<file path="src/rtl/rename_stage.sv">
// rename_stage
// Register-rename pipeline stage sitting between decode and dispatch.
// Takes a group of up to RENAME_WIDTH decoded instructions. Each lane that
// writes a non-x0 destination is given a physical register, using the free ID
// the RAT offers for that same lane. Source mappings and previous-destination
// mappings are read from the RAT, with bypass from earlier lanes of the same
// group. The new mappings are committed to the RAT in the cycle the group is
// accepted. The renamed group is then held in one output register until
// dispatch takes it.
//
// Ports
//   clk, rst                      clock, synchronous active-high reset
//   decode_rename_*               incoming decoded group (valid, rd, rd_valid, rs1, rs2)
//   rename_decode_ready           group accepted this cycle (combinational)
//   rat_rename_new_phy_id[_valid] free physical IDs offered, one slot per lane
//   rename_rat_phy_id/_valid/arch_id, rename_rat_map
//                                 new mappings committed in the accept cycle
//   rename_rat_read_arch_id       RAT lookup: port 0 = rs1, port 1 = rs2, port 2 = rd
//   rat_rename_read_phy_id        combinational RAT lookup result (pre-group state)
//   rename_dispatch_*             registered renamed group
//   dispatch_rename_ready         dispatch consumes the output register
//   commit_rename_flush           pipeline flush
module rename_stage #(
  parameter int RENAME_WIDTH      = 4,
  parameter int ARCH_REG_NUM      = 32,
  parameter int PHY_REG_NUM       = 64,
  parameter int ARCH_REG_ID_WIDTH = $clog2(ARCH_REG_NUM),
  parameter int PHY_REG_ID_WIDTH  = $clog2(PHY_REG_NUM)
) (
  input  logic                                              clk,
  input  logic                                              rst,
  input  logic [RENAME_WIDTH-1:0]                           decode_rename_valid,
  input  logic [RENAME_WIDTH-1:0][ARCH_REG_ID_WIDTH-1:0]    decode_rename_rd,
  input  logic [RENAME_WIDTH-1:0]                           decode_rename_rd_valid,
  input  logic [RENAME_WIDTH-1:0][ARCH_REG_ID_WIDTH-1:0]    decode_rename_rs1,
  input  logic [RENAME_WIDTH-1:0][ARCH_REG_ID_WIDTH-1:0]    decode_rename_rs2,
  output logic                                              rename_decode_ready,
  input  logic [RENAME_WIDTH-1:0][PHY_REG_ID_WIDTH-1:0]     rat_rename_new_phy_id,
  input  logic [RENAME_WIDTH-1:0]                           rat_rename_new_phy_id_valid,
  output logic [RENAME_WIDTH-1:0][PHY_REG_ID_WIDTH-1:0]     rename_rat_phy_id,
  output logic [RENAME_WIDTH-1:0]                           rename_rat_phy_id_valid,
  output logic [RENAME_WIDTH-1:0][ARCH_REG_ID_WIDTH-1:0]    rename_rat_arch_id,
  output logic                                              rename_rat_map,
  output logic [RENAME_WIDTH-1:0][2:0][ARCH_REG_ID_WIDTH-1:0] rename_rat_read_arch_id,
  input  logic [RENAME_WIDTH-1:0][2:0][PHY_REG_ID_WIDTH-1:0]  rat_rename_read_phy_id,
  output logic [RENAME_WIDTH-1:0]                           rename_dispatch_valid,
  output logic [RENAME_WIDTH-1:0][PHY_REG_ID_WIDTH-1:0]     rename_dispatch_prs1,
  output logic [RENAME_WIDTH-1:0][PHY_REG_ID_WIDTH-1:0]     rename_dispatch_prs2,
  output logic [RENAME_WIDTH-1:0][PHY_REG_ID_WIDTH-1:0]     rename_dispatch_prd,
  output logic [RENAME_WIDTH-1:0][PHY_REG_ID_WIDTH-1:0]     rename_dispatch_old_prd,
  output logic [RENAME_WIDTH-1:0]                           rename_dispatch_prd_valid,
  input  logic                                              dispatch_rename_ready,
  input  logic                                              commit_rename_flush
);

  localparam int RW = RENAME_WIDTH;
  localparam int PW = PHY_REG_ID_WIDTH;

  typedef logic [RW-1:0][PW-1:0] phy_vec_t;

  logic [RW-1:0] need;
  logic          alloc_ok;
  logic          out_free;
  logic          fire;

  phy_vec_t lane_prs1, lane_prs2, lane_prd, lane_old_prd;

  logic [RW-1:0] valid_q, valid_d;
  logic [RW-1:0] prd_valid_q, prd_valid_d;
  phy_vec_t      prs1_q, prs1_d, prs2_q, prs2_d, prd_q, prd_d, old_prd_q, old_prd_d;

  // Lane i only ever uses offer slot i, so a missing offer for any lane that
  // needs one stalls the whole group.
  always_comb begin
    // NOTE: every signal written in a combinational block gets a default
    // first, so no path leaves it unassigned and no latch is inferred.
    alloc_ok = 1'b1;
    need     = '0;
    for (int i = 0; i < RW; i++) begin
      need[i] = decode_rename_valid[i] & decode_rename_rd_valid[i] &
                (decode_rename_rd[i] != '0);
      if (need[i] && !rat_rename_new_phy_id_valid[i]) alloc_ok = 1'b0;
    end
  end

  assign out_free            = ~(|valid_q) | dispatch_rename_ready;
  assign rename_decode_ready = ~rst & ~commit_rename_flush & out_free & alloc_ok;
  assign fire                = rename_decode_ready & (|decode_rename_valid);

  // RAT write side: the ID fields simply follow decode; only map and the
  // per-lane enables qualify them.
  assign rename_rat_map          = fire;
  assign rename_rat_phy_id_valid = fire ? need : '0;
  assign rename_rat_phy_id       = rat_rename_new_phy_id;
  assign rename_rat_arch_id      = decode_rename_rd;

  always_comb begin
    rename_rat_read_arch_id = '0;
    for (int i = 0; i < RW; i++) begin
      rename_rat_read_arch_id[i][0] = decode_rename_rs1[i];
      rename_rat_read_arch_id[i][1] = decode_rename_rs2[i];
      rename_rat_read_arch_id[i][2] = decode_rename_rd[i];
    end
  end

  // Intra-group bypass. The RAT still holds the pre-group mapping, so an
  // earlier lane of this group that writes the same arch register overrides
  // it. Scanning oldest to youngest lets the youngest earlier writer win.
  always_comb begin
    lane_prs1    = '0;
    lane_prs2    = '0;
    lane_prd     = '0;
    lane_old_prd = '0;
    for (int j = 0; j < RW; j++) begin
      lane_prs1[j]    = rat_rename_read_phy_id[j][0];
      lane_prs2[j]    = rat_rename_read_phy_id[j][1];
      lane_old_prd[j] = rat_rename_read_phy_id[j][2];
      for (int i = 0; i < j; i++) begin
        if (need[i] && decode_rename_rd[i] == decode_rename_rs1[j])
          lane_prs1[j] = rat_rename_new_phy_id[i];
        if (need[i] && decode_rename_rd[i] == decode_rename_rs2[j])
          lane_prs2[j] = rat_rename_new_phy_id[i];
        if (need[i] && decode_rename_rd[i] == decode_rename_rd[j])
          lane_old_prd[j] = rat_rename_new_phy_id[i];
      end
      // x0 always reads as physical register 0.
      if (decode_rename_rs1[j] == '0) lane_prs1[j] = '0;
      if (decode_rename_rs2[j] == '0) lane_prs2[j] = '0;
      if (!need[j])                   lane_old_prd[j] = '0;
      lane_prd[j] = need[j] ? rat_rename_new_phy_id[j] : '0;
    end
  end

  // Output register next state. Flush wins over load and hold; fire already
  // excludes flush, but the explicit order keeps the priority obvious.
  always_comb begin
    valid_d     = valid_q;
    prd_valid_d = prd_valid_q;
    prs1_d      = prs1_q;
    prs2_d      = prs2_q;
    prd_d       = prd_q;
    old_prd_d   = old_prd_q;
    if (commit_rename_flush) begin
      valid_d     = '0;
      prd_valid_d = '0;
    end else if (fire) begin
      valid_d     = decode_rename_valid;
      prd_valid_d = need;
      prs1_d      = lane_prs1;
      prs2_d      = lane_prs2;
      prd_d       = lane_prd;
      old_prd_d   = lane_old_prd;
    end else if (dispatch_rename_ready) begin
      valid_d     = '0;
      prd_valid_d = '0;
    end
  end

  always_ff @(posedge clk) begin
    // NOTE: state registers use non-blocking assignments so every flop
    // samples its pre-edge inputs regardless of process ordering.
    if (rst) begin
      valid_q     <= '0;
      prd_valid_q <= '0;
      prs1_q      <= '0;
      prs2_q      <= '0;
      prd_q       <= '0;
      old_prd_q   <= '0;
    end else begin
      valid_q     <= valid_d;
      prd_valid_q <= prd_valid_d;
      prs1_q      <= prs1_d;
      prs2_q      <= prs2_d;
      prd_q       <= prd_d;
      old_prd_q   <= old_prd_d;
    end
  end

  assign rename_dispatch_valid     = valid_q;
  assign rename_dispatch_prd_valid = prd_valid_q;
  assign rename_dispatch_prs1      = prs1_q;
  assign rename_dispatch_prs2      = prs2_q;
  assign rename_dispatch_prd       = prd_q;
  assign rename_dispatch_old_prd   = old_prd_q;

endmodule

</file>
<file path="config.mk">
export PLATFORM = asap7
export DESIGN_NAME = rename_stage
export DESIGN_NICKNAME = d
export VERILOG_FILES = /design/src/rtl/rename_stage.sv
export SDC_FILE = /design/constraint.sdc
export NUM_CORES = 1
export LEC_CHECK = 0
export BUFFER_PORTS_ARGS = -buffer_cell BUFx2_ASAP7_75t_R
export CAP_MARGIN = 5
export CORE_ASPECT_RATIO = 1.25
export CORE_UTILIZATION = 45
export CORNER = BC
export DETAILED_ROUTE_END_ITERATION = 10
export PLACE_DENSITY_LB_ADDON = 0.12
export SYNTH_ARGS = -nofsm -noshare
export SYNTH_HDL_FRONTEND = slang
export SYNTH_SLANG_ARGS = --single-unit
export TNS_END_PERCENT = 10
</file>
<file path="constraint.sdc">
# times in ps, capacitances in fF
create_clock -name clk -period 687 [get_ports clk]
set_clock_uncertainty 10 [all_clocks]
set_input_delay 34.35 -clock clk [delete_from_list [all_inputs] [get_ports clk]]
set_output_delay 34.35 -clock clk [all_outputs]
set_load 3 [all_outputs]
</file>
* Yosys cells after proc, flatten, opt, wreduce, memory -nomap -nowiden
Cells that the tools add are included.
** Storage, ports and cells
- Register bits :: 104
- Input port bits :: 172
- Output and inout port bits :: 214
- Word-level logic and storage cells :: 137
** Operators by class
- Equal/unequal tests :: 18
- Muxes and demuxes :: 42
- Bitwise gates (word level) :: 16
- Reduce and logical (&&, ||, !) cells :: 43
** Operators with widths (count)
- 2-to-1 mux 6 bit :: 34
- equality test 5 bit :: 18
- logical NOT 5 bit :: 8
- logical AND 1 bit :: 22
- nonzero test 5 bit :: 4
- 2-to-1 mux 4 bit :: 4
- bitwise AND 1 bit :: 12
- OR reduction 4 bit :: 2
- logical NOT 1 bit :: 4
- 2-to-1 mux 1 bit :: 4
- NOT 1 bit :: 3
- AND reduction 2 bit :: 1
- nonzero test 2 bit :: 1
- OR reduction 2 bit :: 1
- OR 1 bit :: 1

* Depth between registers and ports, before layout
- Word-level depth :: 10
- Mapped depth :: 10
- Depth with buffers taken out :: 5

* Worst setup path after synthesis
Ideal clock, no wire load.
- Kind :: input-to-output
- Start :: input port decode_rename_rd[10] (netlist bit)
- End :: output port rename_rat_map
- Arrival :: 229.8 ps
- Required time :: 642.6 ps
- Path slack :: 412.8 ps
- Stages :: 10
- Cell sequence :: BUFx3 > OR5x1 > BUFx3 > AND3x1 > OR4x1 > BUFx3 > OR3x1 > BUFx3 > BUFx6f > INVx1
** Between the ends
- Word-level cells in the longest chain between the ends :: 7
** Ends and longest elaborated chain
- start, declared :: RTL line 33 : input logic [RENAME_WIDTH-1:0][ARCH_REG_ID_WIDTH-1:0] decode_rename_rd,
- nonzero test 5 bit :: RTL line 81 : (decode_rename_rd[i] != '0);
- bitwise AND 1 bit :: RTL line 80 : need[i] = decode_rename_valid[i] & decode_rename_rd_valid[i] &
- logical AND 1 bit :: RTL line 82 : if (need[i] && !rat_rename_new_phy_id_valid[i]) alloc_ok = 1'b0;
- 2-to-1 mux 1 bit (2 in a row) :: RTL line 82
- bitwise AND 1 bit :: RTL line 87 : assign rename_decode_ready = ~rst & ~commit_rename_flush & out_free & alloc_ok;
- bitwise AND 1 bit :: RTL line 88 : assign fire = rename_decode_ready & (|decode_rename_valid);
- end, declared :: RTL line 43 : output logic rename_rat_map,
No other way between the ends.

* Worst setup path after layout
- Start :: input port decode_rename_rd[9] (netlist bit)
- End :: output port rename_rat_map
** Between the ends
- Word-level cells in the longest chain between the ends :: 8
** Ends and longest elaborated chain (RTL line)
- nonzero test 5 bit :: 81
- bitwise AND 1 bit :: 80
- logical AND 1 bit :: 82
- 2-to-1 mux 1 bit (3 in a row) :: 82
- bitwise AND 1 bit :: 87
- bitwise AND 1 bit :: 88
No other way between the ends.

==> metrics.md <==
| Metric | Value |
|---|---|
| Global route overflow | `0` |
| Slew headroom | `0.172` |
| Total power draw | `631 uW` |
| Aggregate routed wire length | `4.26 mm` |
| Power Density | `3850 nW/um^2` |
| Detailed placement HPWL | `3.20 mm` |
| TritonCTS Buffers | `9` |
| Syn_nets | `1,285` |
| CP cell instances | `BUFx2, OR5x1, AND3x2, OR3x1, INVx1, BUFx2` |
| # port buffers | `385` |
| Clk buf depth | `2` |
| # IOs | `386` |
| Die W | `17.9 um` |
| Period minus WS final | `420 ps` |
| Pins Over Slew Limit | `0` |
| Max_cap viols | `0` |
| RSZ-0062 raised after global routing | `no` |
| Ys Warns | `1` |
| Mapped Avg Cell Area | `0.127 um^2` |
| Fmax | `2.38 GHz` |
| Critical Path RT | `643 ps` |
| CTS tree | `built` |
| Vias | `12,000` |
| Clock transition at path regs | `24 ps` |
| Placed instance count | `1,441` |
| Yosys cell types | `32` |
| Drt wl/cell | `2.86 um` |
| Core ar. | `312 um^2` |
| Post-Synthesis Cells | `1,113` |
| Worst Hold Class | `primary input to flop` |
| Syn Std Cell Area | `142 um^2` |
| Die height | `21.8 um` |
| GR Util All Layers | `0.126` |
| TritonRoute pass-1 iters | `4` |
| H-tree lvl count | `3` |
| P&R area growth vs syn | `15.7%` |
| Worst path setup slack after routing | `267 ps` |
| Most frequent cells in the layout | `419 x BUFx2, 117 x INVx1, 104 x DFFHQNx1` |
| Drt initial violations | `219` |
| CP startpoint kind | `primary input` |
| PostCTS Resize Cnt | `0` |
| CP arrival | `376 ps` |
| Status | `finished, final reports clean` |
| CP Max Fanout | `62` |
| Via-to-Cell Ratio | `8.03` |
| CP dominant cell by count | `BUFx2` |
| Sequential area share after synthesis | `0.214` |
| Final net count | `1,510` |
| Worst-Margin Slew | `265 ps` |
| Clock insertion delay at the later pin of the skew report | `52 ps` |
| Final Util | `0.526` |
| Die area | `390 um^2` |
| Worst Setup End Kind | `output port` |
| Most common cell after layout, fill and taps aside | `BUFx2` |
| Setup TNS | `0 ps` |
| GPL Wtd Cong | `0.580` |
| Minimum hold slack | `3.38 ps` |
| Flops & latches, synth | `104` |
| Ratio of cells with drive above 1 in the final layout | `0.603` |
| Vias in the first global route | `11,000` |
| Pre-CTS WS | `268 ps` |
| Maximum VDD drop | `0.00166 V` |
| Placed Area | `159 um^2` |
| Kind of critical path | `primary input to output port` |
| Post-DRT Antenna Nets | `0` |
| Slowest-stage cell, CP | `OR3x1` |
| Clock root buffer | `BUFx4` |
| Diode count | `0` |
| Final setup viols | `0` |
| Post-Layout Cell Count | `1,489` |
| Clk sink count | `104` |
| Drc violations | `0` |
| Largest net degree at the start of global routing | `90` |
| Initial Utilization | `0.454` |
| Final hold violation count | `0` |
| CP peak stage delay | `109 ps` |
| LEAKAGE | `104 nW` |
| Final period util | `0.612` |
| First-pass GRT wire length | `6.17 mm` |
| Final instance area | `164 um^2` |
| Num rows | `73` |
cells by family (layout without fill, tap and decap cells):
kind of cell           after synthesis  after routing  share of synthesized area
buffers and inverters              324            554                      0.144
AO/OA/AOI/OAI                      293            293                      0.317
AND/OR/NAND/NOR                    282            282                      0.201
XOR/XNOR                           110            110                      0.124
flip-flops                         104            104                      0.214
worst max-delay path: cells and delay by family:
kind                   cells  cell delay, ps
buffers and inverters      3              65
AND/OR/NAND/NOR            3             254
report_power, final:
group | switching (mW) | leakage, nW | internal, mW | total (mW)
sequential | 0.00344 | 17.1 | 0.239 | 0.242
clock | 0.0839 | 1.69 | 0.0700 | 0.154
combinational | 0.122 | 85.6 | 0.113 | 0.234
synthesized netlist by cell type:
cell type | instances | area share
AND2x2 | 33 | 0.020
AND3x1 | 51 | 0.031
AND4x1 | 16 | 0.012
AND5x1 | 57 | 0.047
AO211x2 | 25 | 0.041
AO21x1 | 26 | 0.016
AO221x1 | 5 | 0.0051
AO22x1 | 8 | 0.0074
AO31x2 | 18 | 0.030
AO32x1 | 17 | 0.014
AO33x2 | 13 | 0.013
AOI21x1 | 6 | 0.0049
AOI22x1 | 6 | 0.0062
BUFx2 | 198 | 0.10
BUFx3 | 7 | 0.0043
BUFx6f | 1 | 0.0010
DFFHQNx1 | 104 | 0.21
INVx1 | 118 | 0.036
NAND2x1 | 9 | 0.0056
NAND3x1 | 8 | 0.0091
NOR2x1 | 26 | 0.016
NOR3x1 | 3 | 0.0034
OA211x2 | 23 | 0.019
OA21x2 | 78 | 0.056
OA31x2 | 67 | 0.10
OAI21x1 | 1 | 0.00082
OR2x2 | 1 | 0.00062
OR3x1 | 34 | 0.021
OR4x1 | 14 | 0.010
OR5x1 | 30 | 0.025
XNOR2x2 | 53 | 0.060
XOR2x2 | 57 | 0.065
timing repair:
action	in CTS	in global routing
setup buffers	0	0
hold buffers	32	0
endpoints found under the hold margin	32	0
sequential cells by signal, indices dropped and copies added (netlist names):
register and cells:
rename_dispatch_old_prd 24, rename_dispatch_prs1 24, rename_dispatch_valid 4, rename_dispatch_prs2 24
rename_dispatch_prd 24, rename_dispatch_prd_valid 4
final timing paths:
path	startpoint	end	slack [ps]	cells past startpoint
setup / recovery	decode_rename_rd[9]	rename_rat_map	267	6
hold / removal	decode_rename_valid[2]	rename_dispatch_valid[2]	3	3
setup reg to reg	rename_dispatch_valid[2]	rename_dispatch_prd[14]	368	6
hold reg to reg	rename_dispatch_old_prd[12]	rename_dispatch_old_prd[12]	37	2
cell type report:
class	instances	area (um^2)
clock inverter	2	0.394
clock buffer	14	1.85
sequential	104	30.3
timing repair buffer	420	30.7
multi-input combinational	685	91.3
fill	1753	148
inverter	118	5.18
tap	146	4.26
routing by layer:
metal	GRT usage	routed length, um	part of all wire
M4	0.0400	449	0.11
M2	0.275	1560	0.37
M3	0.258	2030	0.48
M7	0	0	0
M6	0	0	0
M5	0.0423	218	0.051
Note: power is estimated with default switching activity, not from simulation.
